[src/rtl/rf_seq_pkg.sv]
// rf_seq_pkg: shared opcodes, state encoding and instruction field positions for the register-file sequencer.
package rf_seq_pkg;

    localparam int DATA_W  = 8;
    localparam int SEL_W   = 4;
    localparam int INSTR_W = 16;

    localparam logic [3:0] OP_NOP = 4'd0;
    localparam logic [3:0] OP_ADD = 4'd1;
    localparam logic [3:0] OP_SUB = 4'd2;
    localparam logic [3:0] OP_AND = 4'd3;
    localparam logic [3:0] OP_OR  = 4'd4;
    localparam logic [3:0] OP_XOR = 4'd5;
    localparam logic [3:0] OP_MOV = 4'd6;
    localparam logic [3:0] OP_LDI = 4'd7;
    localparam logic [3:0] OP_NOT = 4'd8;

    localparam int OP_HI  = 15;
    localparam int OP_LO  = 12;
    localparam int RD_HI  = 11;
    localparam int RD_LO  = 8;
    localparam int RA_HI  = 7;
    localparam int RA_LO  = 4;
    localparam int RB_HI  = 3;
    localparam int RB_LO  = 0;
    localparam int IMM_HI = 7;
    localparam int IMM_LO = 0;

    typedef enum logic [1:0] {
        S_IDLE = 2'd0,
        S_EXEC = 2'd1,
        S_WB   = 2'd2
    } state_e;

    function automatic logic is_write_op(input logic [3:0] op);
        return op >= OP_ADD && op <= OP_NOT;
    endfunction

endpackage

[src/rtl/rf_instr_sequencer_if.sv]
// rf_instr_sequencer_if: instruction handshake plus register-file read/write bus of the sequencer.
interface rf_instr_sequencer_if;
    import rf_seq_pkg::*;

    logic               instr_valid;
    logic               instr_ready;
    logic [INSTR_W-1:0] instr;
    logic [DATA_W-1:0]  rf_a;
    logic [DATA_W-1:0]  rf_b;
    logic [SEL_W-1:0]   a_sel;
    logic [SEL_W-1:0]   b_sel;
    logic [SEL_W-1:0]   wr_sel;
    logic [DATA_W-1:0]  wr_data;
    logic               wr_en;

    modport master (
        output instr_valid, instr, rf_a, rf_b,
        input  instr_ready, a_sel, b_sel, wr_sel, wr_data, wr_en
    );

    modport slave (
        input  instr_valid, instr, rf_a, rf_b,
        output instr_ready, a_sel, b_sel, wr_sel, wr_data, wr_en
    );

endinterface

[src/rtl/rf_seq_alu.sv]
// rf_seq_alu: combinational ALU; carry is the ADD carry-out or the SUB borrow.
module rf_seq_alu
    import rf_seq_pkg::*;
(
    input  logic [3:0]        op,
    input  logic [DATA_W-1:0] a,
    input  logic [DATA_W-1:0] b,
    input  logic [DATA_W-1:0] imm8,
    output logic [DATA_W-1:0] result,
    output logic              carry
);

    logic [DATA_W:0] sum;
    logic [DATA_W:0] diff;

    assign sum  = {1'b0, a} + {1'b0, b};
    assign diff = {1'b0, a} - {1'b0, b};

    always_comb begin
        result = '0;
        carry  = 1'b0;
        case (op)
            OP_ADD: {carry, result} = sum;
            OP_SUB: {carry, result} = diff;
            OP_AND: result = a & b;
            OP_OR:  result = a | b;
            OP_XOR: result = a ^ b;
            OP_MOV: result = a;
            OP_LDI: result = imm8;
            OP_NOT: result = ~a;
            default: result = '0;
        endcase
    end

endmodule

[src/rtl/rf_instr_sequencer.sv]
// rf_instr_sequencer: three-cycle IDLE/EXEC/WB sequencer driving the 16x8 register file.
// Define R15_WRITE_PROTECT_EN to make writes to r15 illegal.
module rf_instr_sequencer
    import rf_seq_pkg::*;
(
    input  logic                 clk,
    input  logic                 rst,
    rf_instr_sequencer_if.slave  bus,
    output logic                 done,
    output logic                 zero_flag,
    output logic                 carry_flag,
    output logic                 illegal_err
);

    state_e             state_q, state_d;
    logic [INSTR_W-1:0] instr_q, instr_d;
    logic [SEL_W-1:0]   a_sel_q, a_sel_d, b_sel_q, b_sel_d, wr_sel_q, wr_sel_d;
    logic [DATA_W-1:0]  wr_data_q, wr_data_d;
    logic               we_q, we_d, zero_q, zero_d, carry_q, carry_d, ill_q, ill_d;

    logic [3:0]         op;
    logic [SEL_W-1:0]   rd;
    logic [DATA_W-1:0]  alu_res;
    logic               alu_carry;
    logic               wr_op;
    logic               protect;

    assign op    = instr_q[OP_HI:OP_LO];
    assign rd    = instr_q[RD_HI:RD_LO];
    assign wr_op = is_write_op(op);

`ifdef R15_WRITE_PROTECT_EN
    assign protect = wr_op && rd == 4'hF;
`else
    assign protect = 1'b0;
`endif

    rf_seq_alu u_alu (
        .op     (op),
        .a      (bus.rf_a),
        .b      (bus.rf_b),
        .imm8   (instr_q[IMM_HI:IMM_LO]),
        .result (alu_res),
        .carry  (alu_carry)
    );

    always_comb begin
        state_d   = state_q;
        instr_d   = instr_q;
        a_sel_d   = a_sel_q;
        b_sel_d   = b_sel_q;
        wr_sel_d  = wr_sel_q;
        wr_data_d = wr_data_q;
        we_d      = we_q;
        zero_d    = zero_q;
        carry_d   = carry_q;
        ill_d     = ill_q;
        case (state_q)
            // Selects are loaded on acceptance so they are already valid throughout EXEC.
            S_IDLE: if (bus.instr_valid) begin
                instr_d = bus.instr;
                a_sel_d = bus.instr[RA_HI:RA_LO];
                b_sel_d = bus.instr[RB_HI:RB_LO];
                state_d = S_EXEC;
            end
            S_EXEC: begin
                wr_data_d = alu_res;
                wr_sel_d  = rd;
                we_d      = wr_op && !protect;
                zero_d    = we_d ? alu_res == '0 : zero_q;
                carry_d   = we_d && (op == OP_ADD || op == OP_SUB) ? alu_carry : carry_q;
                ill_d     = ill_q || op > OP_NOT || protect;
                state_d   = S_WB;
            end
            S_WB:    state_d = S_IDLE;
            default: state_d = S_IDLE;
        endcase
    end

    always_ff @(posedge clk or posedge rst) begin
        if (rst) begin
            state_q   <= S_IDLE;
            instr_q   <= '0;
            a_sel_q   <= '0;
            b_sel_q   <= '0;
            wr_sel_q  <= '0;
            wr_data_q <= '0;
            we_q      <= 1'b0;
            zero_q    <= 1'b0;
            carry_q   <= 1'b0;
            ill_q     <= 1'b0;
        end else begin
            state_q   <= state_d;
            instr_q   <= instr_d;
            a_sel_q   <= a_sel_d;
            b_sel_q   <= b_sel_d;
            wr_sel_q  <= wr_sel_d;
            wr_data_q <= wr_data_d;
            we_q      <= we_d;
            zero_q    <= zero_d;
            carry_q   <= carry_d;
            ill_q     <= ill_d;
        end
    end

    assign bus.instr_ready = state_q == S_IDLE && !rst;
    assign bus.a_sel       = a_sel_q;
    assign bus.b_sel       = b_sel_q;
    assign bus.wr_sel      = wr_sel_q;
    assign bus.wr_data     = wr_data_q;
    assign bus.wr_en       = state_q == S_WB && we_q;
    assign done            = state_q == S_WB;
    assign zero_flag       = zero_q;
    assign carry_flag      = carry_q;
    assign illegal_err     = ill_q;

endmodule

[src/flat_wrapper.sv]
// flat-port wrapper written by rule: the top's interface ports become plain ports
module rf_instr_sequencer_flat import rf_seq_pkg::*;
  (clk, rst, done, zero_flag, carry_flag, illegal_err, bus_instr_valid, bus_instr, bus_rf_a, bus_rf_b, bus_instr_ready, bus_a_sel, bus_b_sel, bus_wr_sel, bus_wr_data, bus_wr_en);
  rf_instr_sequencer_if bus_i ();
  input  logic clk;
  input  logic rst;
  output logic done;
  output logic zero_flag;
  output logic carry_flag;
  output logic illegal_err;
  input wire logic [$bits(bus_i.instr_valid)-1:0] bus_instr_valid;
  input wire logic [$bits(bus_i.instr)-1:0] bus_instr;
  input wire logic [$bits(bus_i.rf_a)-1:0] bus_rf_a;
  input wire logic [$bits(bus_i.rf_b)-1:0] bus_rf_b;
  output wire logic [$bits(bus_i.instr_ready)-1:0] bus_instr_ready;
  output wire logic [$bits(bus_i.a_sel)-1:0] bus_a_sel;
  output wire logic [$bits(bus_i.b_sel)-1:0] bus_b_sel;
  output wire logic [$bits(bus_i.wr_sel)-1:0] bus_wr_sel;
  output wire logic [$bits(bus_i.wr_data)-1:0] bus_wr_data;
  output wire logic [$bits(bus_i.wr_en)-1:0] bus_wr_en;
  assign bus_i.instr_valid = bus_instr_valid;
  assign bus_i.instr = bus_instr;
  assign bus_i.rf_a = bus_rf_a;
  assign bus_i.rf_b = bus_rf_b;
  assign bus_instr_ready = bus_i.instr_ready;
  assign bus_a_sel = bus_i.a_sel;
  assign bus_b_sel = bus_i.b_sel;
  assign bus_wr_sel = bus_i.wr_sel;
  assign bus_wr_data = bus_i.wr_data;
  assign bus_wr_en = bus_i.wr_en;
  rf_instr_sequencer u_core (.clk(clk), .rst(rst), .bus(bus_i), .done(done), .zero_flag(zero_flag), .carry_flag(carry_flag), .illegal_err(illegal_err));
endmodule
[config.mk]
export PLATFORM = asap7
export DESIGN_NAME = rf_instr_sequencer_flat
export DESIGN_NICKNAME = d
export VERILOG_FILES = /design/src/rtl/rf_seq_pkg.sv /design/src/rtl/rf_instr_sequencer_if.sv /design/src/rtl/rf_seq_alu.sv /design/src/rtl/rf_instr_sequencer.sv /design/src/flat_wrapper.sv
export SDC_FILE = /design/constraint.sdc
export NUM_CORES = 1
export LEC_CHECK = 0
export ABC_AREA = 1
export ABC_CLOCK_PERIOD_IN_PS = 379
export BUFFER_PORTS_ARGS = -buffer_cell BUFx4_ASAP7_75t_R
export CAP_MARGIN = 20
export CORE_MARGIN = 2
export CORE_UTILIZATION = 40
export CORNER = BC
export CTS_BUF_LIST = BUFx2_ASAP7_75t_R
export DETAILED_ROUTE_END_ITERATION = 10
export PLACE_DENSITY = 0.63
export SKIP_CTS_REPAIR_TIMING = 1
export SLEW_MARGIN = 40
export SYNTH_ARGS = -nofsm -noshare
export SYNTH_HDL_FRONTEND = slang
export SYNTH_SLANG_ARGS = --single-unit
[constraint.sdc]
# times in ps, capacitances in fF
create_clock -name clk -period 379 [get_ports clk]
set_input_delay 75.8 -clock clk [delete_from_list [all_inputs] [get_ports clk]]
set_output_delay 75.8 -clock clk [all_outputs]
set_load 3 [all_outputs]
[asap7_excerpts/config.mk]
# Excerpt of asap7/config.mk
# The design's config.mk overrides what is set with ?=.
export DONT_USE_CELLS          = *x1p*_ASAP7* *xp*_ASAP7*
export DONT_USE_CELLS          += SDF* ICG*
export PLACE_DENSITY ?= 0.60
export MIN_ROUTING_LAYER       ?= M2
export MIN_CLK_ROUTING_LAYER   ?= M4
export MAX_ROUTING_LAYER       ?= M7
[asap7_excerpts/tech.lef]
# Excerpt of asap7/lef/asap7_tech_1x_201209.lef
LAYER M2
  TYPE ROUTING ;
  DIRECTION HORIZONTAL ;
  WIDTH 0.018 ;
  PITCH 0.045 0.036 ;
END M2
LAYER M3
  TYPE ROUTING ;
  DIRECTION VERTICAL ;
  PITCH 0.036 ;
  WIDTH 0.018 ;
END M3
LAYER M4
  TYPE ROUTING ;
  DIRECTION HORIZONTAL ;
  PITCH 0.048 ;
  WIDTH 0.024 ;
END M4
LAYER M5
  TYPE ROUTING ;
  DIRECTION VERTICAL ;
  PITCH 0.048 ;
  WIDTH 0.024 ;
END M5
LAYER M6
  TYPE ROUTING ;
  DIRECTION HORIZONTAL ;
  PITCH 0.064 ;
  WIDTH 0.032 ;
END M6
LAYER M7
  TYPE ROUTING ;
  DIRECTION VERTICAL ;
  PITCH 0.064 ;
  WIDTH 0.032 ;
  TYPE ROUTING ;
  DIRECTION VERTICAL ;
END M7
# Excerpt of asap7/lef/asap7sc7p5t_28_R_1x_220121a.lef
SITE asap7sc7p5t
  CLASS CORE ;
  SIZE 0.054 BY 0.270 ;
END asap7sc7p5t
[asap7_excerpts/setRC.tcl]
# Excerpt of asap7/setRC.tcl
# Resistance in kohm and capacitance in fF, per um of wire. Final timing uses extracted values instead.
set_layer_rc -layer M2 -resistance 4.62311E-02 -capacitance 1.84542E-01
set_layer_rc -layer M3 -resistance 3.63251E-02 -capacitance 1.53955E-01
set_layer_rc -layer M4 -resistance 2.03083E-02 -capacitance 1.89434E-01
set_layer_rc -layer M5 -resistance 1.93005E-02 -capacitance 1.71593E-01
set_layer_rc -layer M6 -resistance 1.18619E-02 -capacitance 1.76146E-01
set_layer_rc -layer M7 -resistance 1.25311E-02 -capacitance 1.47030E-01
set_wire_rc -signal -resistance 3.23151E-02 -capacitance 1.73323E-01
set_wire_rc -clock -resistance 5.13971E-02 -capacitance 1.44549E-01
[asap7_excerpts/cells.lib]
/* An excerpt, not the whole library; the values are those that the flow read. It holds, for a
   selection of cell families, the type with the most total area after synthesis of the first run.
   Some cells of the worst setup path after synthesis of the first run are included. Some of that
   path's arcs have their delay table, in full. Where several tables fit an arc's edges, the slowest
   sets its delay; tables that set no delay on this path are left out. Further tables are examples,
   with their first few index points only. Units and nominal conditions, the same in each file, are
   given once. Other cells, attributes and tables are omitted. */
/* asap7/lib/NLDM/asap7sc7p5t_AO_RVT_FF_nldm_211120.lib.gz */
library (asap7sc7p5t_AO_RVT_FF_nldm_211120) {
  delay_model : table_lookup;
  capacitive_load_unit (1,ff);
  leakage_power_unit : "1pW";
  time_unit : "1ps";
  voltage_unit : "1V";
  input_threshold_pct_fall : 50;
  input_threshold_pct_rise : 50;
  nom_temperature : 0;
  nom_voltage : 0.77;
  output_threshold_pct_fall : 50;
  output_threshold_pct_rise : 50;
  slew_lower_threshold_pct_fall : 10;
  slew_lower_threshold_pct_rise : 10;
  slew_upper_threshold_pct_fall : 90;
  slew_upper_threshold_pct_rise : 90;
  operating_conditions (PVT_0P77V_0C) {
    process : 1;
    temperature : 0;
    voltage : 0.77;
  }
  cell (AO21x1_ASAP7_75t_R) {
    area : 0.08748;
    leakage_power () {
      value : 82.0151;
    }
    pin (Y) {
      direction : output;
      function : "(A1 * A2) + (B)";
      max_capacitance : 46.08;
    }
    pin (A1) {
      direction : input;
      capacitance : 0.620008;
      rise_capacitance : 0.620008;
      fall_capacitance : 0.611597;
    }
    pin (A2) {
      direction : input;
      capacitance : 0.634173;
      rise_capacitance : 0.634173;
      fall_capacitance : 0.634001;
    }
    pin (B) {
      direction : input;
      capacitance : 0.634463;
      rise_capacitance : 0.626818;
      fall_capacitance : 0.634463;
    }
  }
}
/* asap7/lib/NLDM/asap7sc7p5t_INVBUF_RVT_FF_nldm_220122.lib.gz */
library (asap7sc7p5t_INVBUF_RVT_FF_nldm_211120) {
  lu_table_template (delay_template_7x7_x1) {
    variable_1 : input_net_transition;
    variable_2 : total_output_net_capacitance;
  }
  cell (INVx1_ASAP7_75t_R) {
    area : 0.04374;
    pin (Y) {
      direction : output;
      function : "!A";
      max_capacitance : 46.08;
      timing () {
        related_pin : "A";
        timing_sense : negative_unate;
        timing_type : combinational;
        cell_fall (delay_template_7x7_x1) {
          index_1 ("5, 10, 20, 40, 80, 160, 320");
          index_2 ("0.72, 1.44, 2.88, 5.76, 11.52, 23.04, 46.08");
          values ( \
            "4.69356, 6.37879, 9.72935, 16.3992, 29.7051, 56.2699, 109.458", \
            "5.91043, 7.93671, 11.3697, 17.9746, 31.2557, 57.8164, 110.967", \
            "7.4414, 10.1602, 14.3589, 21.2492, 34.4354, 61.0358, 114.182", \
            "9.35102, 13.0167, 18.6943, 27.2499, 40.9069, 67.4718, 120.526", \
            "11.6061, 16.525, 24.021, 35.6269, 53.035, 80.1167, 133.667", \
            "14.0438, 20.6049, 30.6629, 45.8437, 69.4384, 104.651, 159.314", \
            "15.9662, 24.7547, 38.2493, 58.9832, 90.5531, 137.12, 207.424" \
          );
        }
      }
    }
    pin (A) {
      direction : input;
      capacitance : 0.683716;
      rise_capacitance : 0.683678;
      fall_capacitance : 0.683716;
    }
  }
}
/* asap7/lib/NLDM/asap7sc7p5t_SIMPLE_RVT_FF_nldm_211120.lib.gz */
library (asap7sc7p5t_SIMPLE_RVT_FF_nldm_250407) {
  lu_table_template (delay_template_7x7) {
    variable_1 : input_net_transition;
    variable_2 : total_output_net_capacitance;
  }
  power_lut_template (power_template_7x7) {
    variable_1 : input_transition_time;
    variable_2 : total_output_net_capacitance;
  }
  cell (NAND2x1_ASAP7_75t_R) {
    area : 0.08748;
    cell_leakage_power : 73.0228;
    leakage_power () {
      value : 73.0228;
    }
    pin (Y) {
      direction : output;
      function : "(!A) + (!B)";
      max_capacitance : 46.08;
      timing () {
        related_pin : "B";
        timing_sense : negative_unate;
        timing_type : combinational;
        cell_fall (delay_template_7x7) {
          index_1 ("5, 10, 20, 40, 80, 160, 320");
          index_2 ("0.72, 1.44, 2.88, 5.76, 11.52, 23.04, 46.08");
          values ( \
            "5.07962, 6.60964, 9.56679, 15.401, 26.994, 50.1675, 96.4414", \
            "6.2146, 8.04685, 11.0664, 16.9149, 28.5445, 51.6913, 98.0291", \
            "7.52647, 9.95867, 13.8238, 19.9753, 31.6101, 54.7895, 101.113", \
            "9.01385, 12.2779, 17.3905, 25.3686, 37.7962, 60.9974, 107.375", \
            "10.4924, 14.7092, 21.5665, 32.2384, 48.427, 73.4517, 119.847", \
            "11.2839, 16.9624, 26.0131, 40.2937, 61.8858, 94.5008, 144.766", \
            "10.0819, 17.6799, 29.8127, 48.5209, 77.6413, 121.129, 186.739" \
          );
        }
      }
    }
    pin (A) {
      direction : input;
      capacitance : 1.07898;
      rise_capacitance : 1.07898;
      fall_capacitance : 1.04531;
    }
    pin (B) {
      direction : input;
      capacitance : 1.08055;
      rise_capacitance : 1.07894;
      fall_capacitance : 1.08055;
    }
  }
  cell (NOR2x1_ASAP7_75t_R) {
    area : 0.08748;
    cell_leakage_power : 45.8729;
    leakage_power () {
      value : 45.8729;
    }
    pin (Y) {
      direction : output;
      function : "(!A * !B)";
      max_capacitance : 46.08;
      internal_power () {
        related_pin : "B";
        rise_power (power_template_7x7) {
          index_1 ("5, 10, 20");
          index_2 ("0.72, 1.44");
          values ( \
            "0.582777, 0.596245", \
            "0.567803, 0.578972", \
            "0.565157, 0.570824" \
          );
        }
      }
    }
    pin (A) {
      direction : input;
      capacitance : 1.08944;
      rise_capacitance : 1.05275;
      fall_capacitance : 1.08944;
    }
    pin (B) {
      direction : input;
      capacitance : 1.10419;
      rise_capacitance : 1.10419;
      fall_capacitance : 1.10223;
    }
  }
  cell (XNOR2x2_ASAP7_75t_R) {
    area : 0.16038;
    pin (Y) {
      direction : output;
      function : "(A * B) + (!A * !B)";
      max_capacitance : 92.16;
      timing () {
        related_pin : "B";
        timing_sense : positive_unate;
        timing_type : combinational;
        when : "A";
        cell_fall (delay_template_7x7) {
          index_1 ("5, 10, 20, 40, 80, 160, 320");
          index_2 ("1.44, 2.88, 5.76, 11.52, 23.04, 46.08, 92.16");
          values ( \
            "18.5556, 21.1323, 25.3791, 32.741, 46.4499, 73.3183, 126.796", \
            "19.6256, 22.1997, 26.4508, 33.8155, 47.5385, 74.4036, 127.917", \
            "21.7624, 24.3224, 28.5867, 35.9604, 49.671, 76.5394, 130.043", \
            "25.3359, 27.9874, 32.3153, 39.7537, 53.5082, 80.3912, 133.878", \
            "30.6542, 33.412, 37.9114, 45.5117, 59.3799, 86.2842, 139.796", \
            "38.554, 41.5482, 46.2848, 54.0755, 68.0214, 95.04, 148.613", \
            "50.3182, 53.627, 58.7544, 66.9824, 81.3142, 108.373, 161.947" \
          );
        }
      }
    }
    pin (A) {
      direction : input;
      capacitance : 1.08224;
      rise_capacitance : 1.07583;
      fall_capacitance : 1.08224;
    }
    pin (B) {
      direction : input;
      capacitance : 1.01434;
      rise_capacitance : 1.01434;
      fall_capacitance : 0.918217;
    }
  }
}
/* asap7/lib/NLDM/asap7sc7p5t_SEQ_RVT_FF_nldm_220123.lib */
library (asap7sc7p5t_SEQ_RVT_FF_nldm_220123) {
  power_lut_template (passive_power_template_7x1) {
    variable_1 : input_transition_time;
  }
  cell (DFFASRHQNx1_ASAP7_75t_R) {
    area : 0.37908;
    leakage_power () {
      value : 190.671;
    }
    pin (QN) {
      direction : output;
      function : "IQN";
      max_capacitance : 46.08;
    }
    pin (CLK) {
      direction : input;
      capacitance : 0.503152;
      rise_capacitance : 0.503152;
      fall_capacitance : 0.502958;
      internal_power () {
        when : "(!D * !RESETN * !SETN * !QN)";
        rise_power (passive_power_template_7x1) {
          index_1 ("5, 10, 20");
          values ( \
            "0.3345, 0.32966, 0.324972" \
          );
        }
      }
    }
    pin (D) {
      direction : input;
      capacitance : 0.623429;
      rise_capacitance : 0.623429;
      fall_capacitance : 0.620511;
    }
    pin (RESETN) {
      direction : input;
      capacitance : 0.802909;
      rise_capacitance : 0.802909;
      fall_capacitance : 0.800303;
    }
    pin (SETN) {
      direction : input;
      capacitance : 1.16446;
      rise_capacitance : 1.16211;
      fall_capacitance : 1.16446;
    }
    ff (IQN,IQNN) {
      clear : "!SETN";
      clocked_on : "CLK";
      next_state : "!D";
      preset : "!RESETN";
    }
  }
}
# Yosys cells after proc, flatten, opt, wreduce, memory -nomap -nowiden
# Index checks and enable logic that the tools add are counted.
# op_classes
n_lt_le_gt_ge	3
eq_ne	11
n_bitwise	4
n_reduce_logical	12
muxes	4
n_addsub	2
# op_table
op	count
8-bit one-hot mux with 8 select lines	1
4-bit by 3-bit == test with 1-bit output, second input constant	4
8-bit by 8-bit adder with 9-bit output	1
8-bit by 8-bit subtractor with 9-bit output	1
8-bit AND	1
4-bit by 2-bit == test with 1-bit output, second input constant	2
8-bit zero test	1
8-bit inverter	1
8-bit bitwise OR	1
8-bit XOR	1
2-bit AND reduction	3
4-bit by 1-bit == test with 1-bit output, second input constant	1
4-bit == test, second input constant	1
4-bit by 1-bit greater-or-equal comparator with 1-bit output, second input constant	1
4-bit > comparator, second input constant	1
4-bit less-or-equal comparator, second input constant	1
1-bit logical AND	4
2-bit one-hot mux with 2 select lines	1
2-bit by 1-bit == test with 1-bit output, second input constant	1
2-bit == test, second input constant	1
2-bit zero test	1
1-bit logical OR	2
2-bit 2-to-1 mux	1
2-bit != test, second input constant	1
2 further kinds	2
# word_totals
ff_bits	42

# Logic depth before layout (Yosys ltp)
# Gate-level depths: netlist of the first run.
# depth
depth_word	4
depth_mapped	16

# Modules after synthesis
# A second synthesis of the first run with hierarchy kept.
# hier_totals
hier_cells	395
area_unflattened_um2	46.977
# by_module_without_submodules
mod	instances	area_each_um2	cells_each
rf_instr_sequencer	1	24.509	169
rf_seq_alu	1	22.468	226

# Worst setup path after synthesis of the first run
# OpenSTA, ideal clock, no wires.
# synth_path
path_type	input -> register
startpoint	input port bus_rf_a[0]
endpoint	register u_core.zero_q (netlist: u_core.zero_flag)
t_required_ps	363.7
cell_stages	15
arrival_ps	280.8
setup_ps	15.3
path_slack_ps	82.9
path_cell_list	BUFx6f -> NAND2x1 -> INVx1 -> FAx1 -> INVx1 -> FAx1 -> INVx1 -> NAND2x1 -> OAI21x1 -> XNOR2x2 -> AOI21x1 -> OAI21x1 -> NOR3x1 -> NAND2x1 -> OAI21x1
# synth_between
elab_chain_cells	3
# synth_lines
item	line	text
start, declared	flat_wrapper.sv:13	input wire logic [$bits(bus_i.rf_a)-1:0] bus_rf_a;
8-bit by 8-bit subtractor with 9-bit output, or another cell as far along	rf_seq_alu.sv:17	assign diff = {1'b0, a} - {1'b0, b};
8-bit one-hot mux with 8 select lines (*)	rf_seq_alu.sv:22	case (op)
8-bit zero test (*)	rf_instr_sequencer.sv:70	zero_d = we_d ? alu_res == '0 : zero_q;
end signal, assigned	rf_instr_sequencer.sv:100	zero_q <= zero_d;
end, declared	rf_instr_sequencer.sv:19	logic we_q, we_d, zero_q, zero_d, carry_q, carry_d, ill_q, ill_d;
# Every way passes the cells marked *; elsewhere a longest branch is shown, timed or not.
# A chain may end at the register's enable or synchronous reset.

# Worst setup path after layout of the first run
# Same ends and word-level chain as after synthesis.

# Use of the excerpt's cells after synthesis of the first run
# synth_cell_usage
lib_cell	count	total_area_um2
DFFASRHQNx1	34	12.889
NOR2x1	75	6.561
NAND2x1	53	4.636
AO21x1	32	2.799
INVx1	58	2.537
XNOR2x2	7	1.123
types not in the excerpt (25)	143	17.919
total	402	48.464

# Cell delays on the worst setup path before layout of the first run
# OpenSTA, ideal clock, no wires.
# synth_launch
path_type	input -> register
input_arrival_ps	75.8
# synth_path_arcs
lib_cell	pins	edges	in_slew_ps	load_fF	cell_delay_ps
BUFx6f	A -> Y	fall -> fall	0.0	5.82	11.6
NAND2x1	B -> Y	fall -> rise	8.3	1.99	10.9
INVx1	A -> Y	rise -> fall	16.3	1.65	9.9
FAx1	CI -> CON	fall -> rise	12.1	0.68	15.4
INVx1	A -> Y	rise -> fall	25.2	2.70	14.9
FAx1	CI -> CON	fall -> rise	18.7	2.82	28.8
INVx1	A -> Y	rise -> fall	47.6	2.33	17.4
NAND2x1	A -> Y	fall -> rise	21.7	2.46	18.1
OAI21x1	A2 -> Y	rise -> fall	22.3	0.92	9.1
XNOR2x2	B -> Y	fall -> fall	11.1	1.09	19.2
AOI21x1	A2 -> Y	fall -> rise	8.1	1.38	10.0
OAI21x1	B -> Y	rise -> fall	16.1	2.01	12.1
NOR3x1	B -> Y	fall -> rise	15.5	1.08	11.4
NAND2x1	B -> Y	rise -> fall	13.7	1.08	7.7
OAI21x1	A2 -> Y	fall -> rise	9.7	0.62	8.5
# synth_capture
arrival_ps	280.8
t_required_ps	363.7
path_slack_ps	82.9

==> results.sh, run 1 <==
export IMPL_status="complete, no violations"
export IMPL_die_w_um=15.0
export IMPL_antennaDiodeCount=0
export IMPL_vias=3287
export IMPL_cp_arrival_ps=305
export IMPL_endpoint="u_core.zero_flag"
export IMPL_cts_buffer_depth=2
export IMPL_cp_end_kind="flop"
export IMPL_fin_crit_ps=280
export IMPL_yosys_warnings=1
export IMPL_crit_path_top_delay_cell="FAx1"
export IMPL_synth_ff_type="DFFASRHQNx1"
export IMPL_placementRows=40
export IMPL_cts_tree="done"
export IMPL_grt_pass1_wl_um=1610
export IMPL_maxSlewViolCount=0
export IMPL_cts_root_buf="BUFx2"
export IMPL_vias_per_cell=5.89
export IMPL_hold_viol_final=0
export IMPL_clock_fmax_mhz=3570
export IMPL_synthArstFlopShare=1.00
export IMPL_ir_drop_mv=5.60
export IMPL_r2r_start="u_core.instr_q[15]"
export IMPL_power_per_cell_area_nw_per_um2=12800
export IMPL_ys_seq_elements=34
export IMPL_synth_seq_area_share=0.266
export IMPL_clock_sinks=34
export IMPL_hold_class="flop to flop"
export IMPL_rsz0062_at_grt="no"
export IMPL_grt_overflow_total=0
export IMPL_reg2regPathDepth=11
export IMPL_path_clk_slew_ps=26
export IMPL_finalCritPeriodShare=0.739
export IMPL_drc=0
export IMPL_ant_nets=0
export IMPL_p_leak_nw=29.8
export IMPL_syn_to_final_growth_pct=16.5
export IMPL_drv_cap=0
export IMPL_port_buffers=60
export IMPL_fin_nets=515
export IMPL_synthCells=402
export IMPL_first_pass_iters=3
export IMPL_ios=61
export IMPL_syn_avg_cell_area_um2=0.121
export IMPL_required_ps=404
export IMPL_clkLatencyLatePin_ps=38
export IMPL_place_worst_setup_slack_ps=59.3
export IMPL_design_core_area_um2=118
export IMPL_design_area_um2=56.5
export IMPL_r2r_end="u_core.zero_flag"
export IMPL_routed_wl_um=1000
export IMPL_fin_ws_ps=98.9
export IMPL_grt_max_degree=35
export IMPL_worstSetupPathType="input port to flop"
export IMPL_startpoint="bus_rf_a[0]"
export IMPL_syn_area_um2=48.5
export IMPL_cts_htree_levels=2
export IMPL_whs_ps=38.9
export IMPL_drt_iter0_drc=70
export IMPL_ys_types=31
export IMPL_drive_above_1_share=0.243
export IMPL_setup_viol=0
export IMPL_place_gp_congestion=0.544
export IMPL_dpl_cell_area_um2=55.9
export IMPL_start_util=0.411
export IMPL_relSlewSlack=0.696
export IMPL_wire_per_inst_um=1.80
export IMPL_worstPathBufferInverterCount=4
export IMPL_path_delay_family="buffers and inverters"
export IMPL_startpoint_type="input port"
export IMPL_place_hpwl_um=845
export IMPL_ff2ff_setup_slack_ps=106
export IMPL_critical_path_max_stage_delay_ps=31
export IMPL_crit_path_cell_trace="BUFx4 -> NAND2x1 -> INVx1 -> FAx1 -> INVx1 -> FAx1 -> INVx1 -> NAND2x1 -> OAI21x1 -> XNOR2x2 -> AOI21x1 -> OAI21x1 -> NOR3x1 -> NAND2x1 -> OAI21x1"
export IMPL_path_depth=15
export IMPL_grt_pass1_vias=3202
export IMPL_setup_tns_ps=0
export IMPL_die_h_um=15.0
export IMPL_die_area_um2=225
export IMPL_worst_pin_slew_ps=97.4
export IMPL_crit_fanout=5
export IMPL_final_util=0.479
export IMPL_grtUsageTotal=0.0543
export IMPL_clock_skew_ps=3.41
export IMPL_cts_inserted_buffers=5
-- metal layers --
layer	up-vias	share of wire	wire length (µm)	GRT usage
M1	1345	-	-	-
M2	1767	0.41	410	0.121
M3	133	0.48	478	0.109
M4	42	0.060	60	0.0153
M5	0	0.055	55	0.0189
M6	0	0	0	0
M7	-	0	0	0
-- cell usage after synthesis, types with 2 or more instances --
library cell  count  area, µm²
AND2x2            8      0.700
AND3x1            4      0.350
AO21x1           32       2.80
AOI21x1          16       1.87
AOI22x1           8       1.17
BUFx2            16       1.17
BUFx3             4      0.350
BUFx6f            6      0.875
DFFASRHQNx1      34       12.9
FAx1              3      0.612
INVx1            58       2.54
INVx2             2      0.117
INVx5             2      0.204
NAND2x1          53       4.64
NAND2x2           5      0.729
NAND3x1           9       1.44
NOR2x1           75       6.56
NOR2x2            7       1.02
NOR3x1           18       2.89
OA21x2            2      0.204
OAI21x1          15       1.75
OR2x2             3      0.262
XNOR2x2           7       1.12
XOR2x2            8       1.28
-- through the flow --
stage               std cells  power, mW
CTS                       558      0.727
floorplan                 435      0.573
finish                    558      0.721
global route              558      0.752
detailed placement        550      0.658
global placement          550      0.656
-- power by group --
part	internal, mW	leakage (nW)	switching, mW	total, mW
clock	0.0213	0.348	0.0489	0.0702
combinational	0.183	25.6	0.247	0.430
sequential	0.179	3.83	0.0414	0.221
total	0.383	29.8	0.338	0.721
-- final cells by class --
class | instances | area, µm²
fill | 681 | 61.4
multi-input combinational | 277 | 29.9
sequential | 34 | 12.9
timing repair buffer | 62 | 6.30
inverter | 63 | 2.95
tap | 80 | 2.33
tie | 34 | 1.49
clock buffer | 5 | 0.365
clock inverter | 3 | 0.204
-- registers in the layout, indices dropped and copies added (netlist names) --
name                cells
u_core.bus.a_sel        3
u_core.bus.b_sel        3
u_core.bus.wr_data      8
u_core.bus.wr_sel       4
u_core.carry_flag       1
u_core.illegal_err      1
u_core.instr_q         10
u_core.state_q          2
u_core.we_q             1
u_core.zero_flag        1
-- cells in the final DEF, fill, tap and decap left out, types with 7 or more instances in the layout --
master       instances
NOR3x1              18
NOR2x2               7
XNOR2x2              7
DFFASRHQNx1         34
AOI21x1             16
BUFx4               60
NAND3x1              9
NAND2x1             53
TIEHIx1             34
AND2x2               8
AO21x1              32
AOI22x1              8
INVx1               58
OAI21x1             15
XOR2x2               8
NOR2x1              75
-- cells by family (layout without fill, tap and decap cells) --
kind of cell	after synthesis	after routing	synth area share
and+or+nand+nor	183	183	0.386
buffers and inverters	90	133	0.116
DFF	34	34	0.266
adders and majority gates	3	3	0.0126
other	1	34	0.000903
AOI/OAI and AO/OA	76	76	0.170
xor gates and xnor gates	15	15	0.0496
-- how the worst min path moves through the flow --
stage	startpoint	end	slack, ps	cells past startpoint
global placement	u_core.we_q	u_core.we_q	38	1
floorplan	u_core.we_q	u_core.we_q	37	1
global route	u_core.we_q	u_core.we_q	41	1
CTS	u_core.we_q	u_core.we_q	39	1
detailed placement	u_core.we_q	u_core.we_q	39	1
finish	u_core.we_q	u_core.we_q	39	1
Power figures use the tool's default switching activity.
==> run 2: changes to the inputs <==
--- a/config.mk
+++ b/config.mk
@@ -6,7 +6,7 @@
 export NUM_CORES = 1
 export LEC_CHECK = 0
 export ABC_AREA = 1
-export ABC_CLOCK_PERIOD_IN_PS = 379
+export ABC_CLOCK_PERIOD_IN_PS = 276
 export BUFFER_PORTS_ARGS = -buffer_cell BUFx4_ASAP7_75t_R
 export CAP_MARGIN = 20
 export CORE_MARGIN = 2
==> constraint.sdc (replaced) <==
# times in ps, capacitances in fF
create_clock -name clk -period 276 [get_ports clk]
set_input_delay 55.2 -clock clk [delete_from_list [all_inputs] [get_ports clk]]
set_output_delay 55.2 -clock clk [all_outputs]
set_load 3 [all_outputs]
==> run 2 against run 1 <==
Effect of this change: first-iteration DRC count is 34% lower; largest cell class unchanged; global-route usage hardly changed; register-to-register slack worse by 84 ps; critical path type is now flop to flop; clock-buffer cell count stayed put; via count is 0.37% lower; clock power is 37% higher; non-clock buffer count is 13 higher; setup slack worse by 77 ps; final cell count is 2.3% higher; sequential power is 36% higher.
==> results.sh, run 2 (synthesis results as in run 1) <==
export IMPL_cts_htree_levels=2
export IMPL_worstSetupPathType="flop to flop"
export IMPL_antennaDiodeCount=0
export IMPL_die_area_um2=225
export IMPL_ant_nets=0
export IMPL_fin_nets=528
export IMPL_port_buffers=60
export IMPL_finalCritPeriodShare=0.921
export IMPL_grt_overflow_total=0
export IMPL_hold_viol_final=0
export IMPL_layout_common_cells="75 x NOR2x1, 60 x BUFx4, 58 x INVx1, 53 x NAND2x1"
export IMPL_ff2ff_setup_slack_ps=22
export IMPL_setup_viol=0
export IMPL_r2r_start="u_core.instr_q[12]"
export IMPL_cts_root_buf="BUFx2"
export IMPL_start_util=0.411
export IMPL_cp_arrival_ps=280
export IMPL_endpoint="u_core.zero_flag"
export IMPL_largest_register="u_core.instr_q"
export IMPL_clock_fmax_mhz=3930
export IMPL_clkLatencyLatePin_ps=38
export IMPL_place_hpwl_um=840
export IMPL_whs_ps=31.7
export IMPL_ios=61
export IMPL_required_ps=302
export IMPL_cts_inserted_buffers=5
export IMPL_r2r_end="u_core.zero_flag"
export IMPL_crit_path_top_delay_cell="DFFASRHQNx1"
export IMPL_worstPathBufferInverterCount=0
export IMPL_status="complete, no violations"
export IMPL_largest_reg_flops=10
export IMPL_grtUsageTotal=0.0539
export IMPL_syn_to_final_growth_pct=18.8
export IMPL_drv_cap=0
export IMPL_multi_input_area_um2=29.9
export IMPL_vias=3275
export IMPL_hold_class="input port to flop"
export IMPL_cts_tree="done"
export IMPL_clock_sinks=34
export IMPL_maxSlewViolCount=0
export IMPL_drt_iter0_drc=46
export IMPL_crit_fanout=7
export IMPL_design_core_area_um2=118
export IMPL_place_worst_setup_slack_ps=0.240
export IMPL_rsz0062_at_grt="no"
export IMPL_ir_drop_mv=8.27
export IMPL_startpoint_type="flop"
export IMPL_place_gp_congestion=0.551
export IMPL_crit_path_cell_trace="NAND2x2 -> NOR2x1 -> NAND2x1 -> NAND2x1 -> NOR2x1 -> NAND3x1 -> NOR2x1 -> NAND2x1 -> NOR3x1 -> NAND2x1 -> OAI21x1"
export IMPL_layout_commonest_cell="NOR2x1"
export IMPL_die_h_um=15.0
export IMPL_grt_pass1_vias=3162
export IMPL_p_leak_nw=30.8
export IMPL_vias_per_cell=5.74
export IMPL_seq_area_um2=12.9
export IMPL_relSlewSlack=0.699
export IMPL_fin_ws_ps=21.7
export IMPL_drc=0
export IMPL_wire_per_inst_um=1.74
export IMPL_critical_path_max_stage_delay_ps=72
export IMPL_routed_wl_um=994
export IMPL_cpMostUsedCell="NAND2x1"
export IMPL_startpoint="u_core.instr_q[12]"
export IMPL_clock_skew_ps=2.68
export IMPL_n_fill_cell=665
export IMPL_reg2regPathDepth=11
export IMPL_path_depth=11
export IMPL_die_w_um=15.0
export IMPL_setup_tns_ps=0
export IMPL_power_per_cell_area_nw_per_um2=17400
export IMPL_placementRows=40
export IMPL_path_delay_family="simple AND/OR/NAND/NOR gates"
export IMPL_worst_pin_slew_ps=96.2
export IMPL_grt_max_degree=35
export IMPL_fin_crit_ps=254
export IMPL_path_clk_slew_ps=26
export IMPL_drive_above_1_share=0.263
export IMPL_grt_pass1_wl_um=1610
export IMPL_cts_buffer_depth=2
export IMPL_cp_end_kind="flop"
export IMPL_first_pass_iters=4
-- run 2: cell types whose count changed in the layout (fill, tap and decap cells not counted), sizes merged --
| cell | delta |
|---|---|
| BUF | +13 |
-- run 2: how the worst min path moves through the flow --
stage,start,endpoint,depth (start not counted)
3_5_place_dp,u_core.we_q,u_core.we_q,1
5_1_grt,bus_instr[15],u_core.instr_q[15],2
2_1_floorplan,u_core.we_q,u_core.we_q,1
6_report,bus_instr[6],u_core.bus.a_sel[2],2
3_3_place_gp,u_core.we_q,u_core.we_q,1
4_1_cts,bus_instr[15],u_core.instr_q[15],2
-- run 2: stage by stage --
step	cells	cell area, µm²	power (mW)	util
final	571	57.6	1.00	0.489
after global routing	571	57.6	1.05	0.489
after CTS	571	57.6	1.01	0.489
after detailed placement	563	57.0	0.920	0.484
after global placement	563	57.0	0.917	0.484
after floorplan	435	49.9	0.786	-
-- run 2: layout make-up --
type	instances	area share
Timing Repair Buffer	75	0.129
Sequential cell	34	0.224
Tie cell	34	0.0258
Clock buffer	5	0.00633
Clock inverter	3	0.00354
Multi-Input combinational cell	277	0.520
Tap cell	80	0.0405
Inverter	63	0.0511
-- run 2: where the power goes --
group	switching, mW	internal, mW	leakage, nW
sequential	0.0546	0.246	3.83
combinational	0.343	0.264	26.6
clock	0.0671	0.0292	0.348
-- run 2: per-layer routing --
layer / track usage / wire (µm) / vias up
M6: 0 / 0 / 0
M3: 0.106 / 476 / 115
M4: 0.0133 / 49 / 42
M1: - / - / 1370
M5: 0.0182 / 48 / 0
M7: 0 / 0 / -
M2: 0.124 / 418 / 1748
==> run 3: changes to the inputs <==
--- a/config.mk
+++ b/config.mk
@@ -9,11 +9,13 @@
 export ABC_CLOCK_PERIOD_IN_PS = 276
 export BUFFER_PORTS_ARGS = -buffer_cell BUFx4_ASAP7_75t_R
 export CAP_MARGIN = 20
+export CORE_ASPECT_RATIO = 1.4
 export CORE_MARGIN = 2
 export CORE_UTILIZATION = 40
 export CORNER = BC
 export CTS_BUF_LIST = BUFx2_ASAP7_75t_R
 export DETAILED_ROUTE_END_ITERATION = 10
+export GPL_ROUTABILITY_DRIVEN = 0
 export PLACE_DENSITY = 0.63
 export SKIP_CTS_REPAIR_TIMING = 1
 export SLEW_MARGIN = 40
==> run 3 against run 2 <==
Effect of this change: first-iteration DRC count increased by 4.3%; die area increased by 0.55%; register-to-register slack got worse by 3 ps; total power rose by 0.58%; combinational power increased by 0.7%; via count is 2.1% higher; sequential cell count is the same; final cell count grew 2.5%; critical endpoint unchanged.
==> results.sh, run 3 (synthesis results as in run 1) <==
export IMPL_status="complete, no violations"
export IMPL_first_pass_iters=4
export IMPL_wire_per_inst_um=1.80
export IMPL_cts_tree="done"
export IMPL_path_clk_slew_ps=23
export IMPL_antennaDiodeCount=0
export IMPL_wl_m3_um=568
export IMPL_placementRows=47
export IMPL_hold_viol_final=0
export IMPL_pwr_share_clk=0.097
export IMPL_fin_ws_ps=19.2
export IMPL_startpoint="u_core.instr_q[15]"
export IMPL_largest_register="u_core.instr_q"
export IMPL_drv_cap=0
export IMPL_fin_nets=528
export IMPL_start_util=0.414
export IMPL_r2r_start="u_core.instr_q[15]"
export IMPL_grt_max_degree=35
export IMPL_die_w_um=13.3
export IMPL_die_h_um=17.0
export IMPL_layout_commonest_cell="NOR2x1"
export IMPL_hp_start="bus_instr[8]"
export IMPL_p_sw_mw=0.464
export IMPL_place_worst_setup_slack_ps=2.07
export IMPL_n_fill_cell=695
export IMPL_cp_arrival_ps=282
export IMPL_rsz0062_at_grt="no"
export IMPL_ios=61
export IMPL_cp_end_kind="flop"
export IMPL_setup_tns_ps=0
export IMPL_ir_drop_mv=5.91
export IMPL_dr_wl_m4_um=50
export IMPL_finalCritPeriodShare=0.930
export IMPL_drive_above_1_share=0.263
export IMPL_required_ps=301
export IMPL_seq_area_um2=12.9
export IMPL_grtUsageTotal=0.0559
export IMPL_cts_htree_levels=2
export IMPL_grt_overflow_total=0
export IMPL_p_leak_nw=30.8
export IMPL_clock_sinks=34
export IMPL_layout_common_cells="75 x NOR2x1, 60 x BUFx4, 58 x INVx1, 53 x NAND2x1"
export IMPL_maxSlewViolCount=0
export IMPL_grtUsagem3=0.127
export IMPL_routed_wl_um=1050
export IMPL_grt_pass1_wl_um=1650
export IMPL_relSlewSlack=0.715
export IMPL_setup_viol=0
export IMPL_clock_skew_ps=3.47
export IMPL_multi_input_area_um2=29.9
export IMPL_busiest_layer="M3"
export IMPL_grt_use_m4=0.0132
export IMPL_drc=0
export IMPL_grt_pass1_vias=3267
export IMPL_vias_per_cell=5.71
export IMPL_drt_iter0_drc=48
export IMPL_die_area_um2=226
export IMPL_worst_pin_slew_ps=91.1
export IMPL_p_int_mw=0.546
export IMPL_vias=3343
export IMPL_worstSetupPathType="flop to flop"
export IMPL_p_seq_frac=0.298
export IMPL_power_share_switching=0.459
export IMPL_cts_root_buf="BUFx2"
export IMPL_grt_util_m2=0.107
export IMPL_final_util=0.495
export IMPL_power_per_cell_area_nw_per_um2=17400
export IMPL_design_core_area_um2=117
export IMPL_port_buffers=60
export IMPL_combPwrFrac=0.605
export IMPL_place_hpwl_um=886
export IMPL_hold_class="input port to flop"
export IMPL_syn_to_final_growth_pct=19.7
export IMPL_clkLatencyLatePin_ps=38
export IMPL_fin_crit_ps=257
export IMPL_startpoint_type="flop"
export IMPL_crit_fanout=7
export IMPL_clock_fmax_mhz=3890
export IMPL_wl_m2_um=363
export IMPL_cts_inserted_buffers=5
export IMPL_ant_nets=0
export IMPL_largest_reg_flops=10
export IMPL_power_mw=1.01
export IMPL_cts_buffer_depth=2
==> run 3: path summary, 6_finish.rpt <==
| path | endpoint | cells past startpoint | slack (ps) |
|---|---|---|---|
| worst max register to register | u_core.zero_flag | 11 | 19 |
| worst max-delay path | u_core.zero_flag | 11 | 19 |
| max in group asynchronous | u_core.instr_q[14] | 3 | 205 |
| min in group asynchronous | u_core.bus.wr_sel[3] | 3 | 49 |
| worst min-delay path | u_core.instr_q[8] | 2 | 33 |
| worst min register to register | u_core.we_q | 1 | 39 |
==> run 3: cell type report <==
class                           instances  share of cell area
Clock buffer                            7             0.00880
Sequential cell                        34               0.222
Tie cell                               34              0.0256
Multi-Input combinational cell        277               0.516
Clock inverter                          1             0.00126
Timing Repair Buffer                   75               0.128
Tap cell                               94              0.0472
Inverter                               63              0.0508
==> run 3: critical path: stages, from the launching register on <==
cell,delay (ps)
DFFASRHQNx1,68
NAND2x2,37
NOR2x1,34
NAND2x1,21
NAND2x1,10
NOR2x1,12
NAND3x1,9
NOR2x1,13
NAND2x1,10
NOR3x1,10
NAND2x1,8
OAI21x1,9
==> run 3: power by group through the flow <==
stage / clock network [mW] / registers [mW] / logic, mW
global route: 0.105 / 0.305 / 0.640
detailed placement: 0 / 0.307 / 0.615
floorplan: 0 / 0.287 / 0.500
finish: 0.0981 / 0.301 / 0.611
CTS: 0.0992 / 0.302 / 0.617
global placement: 0 / 0.307 / 0.612
==> run 3: metrics by stage <==
stage               cells  hold slack, ps  area [µm²]
floorplan             435            37.1        49.9
global placement      577            38.5        57.4
detailed placement    577            38.8        57.4
CTS                   585            32.1        58.0
global route          585            29.9        58.0
finish                585            32.8        58.0
==> run 3: layer usage <==
| layer | vias to the layer above | part of all wire |
|---|---|---|
| M7 | - | 0 |
| M6 | 0 | 0 |
| M5 | 0 | 0.065 |
| M4 | 43 | 0.048 |
| M3 | 134 | 0.54 |
| M2 | 1796 | 0.35 |
| M1 | 1370 | - |
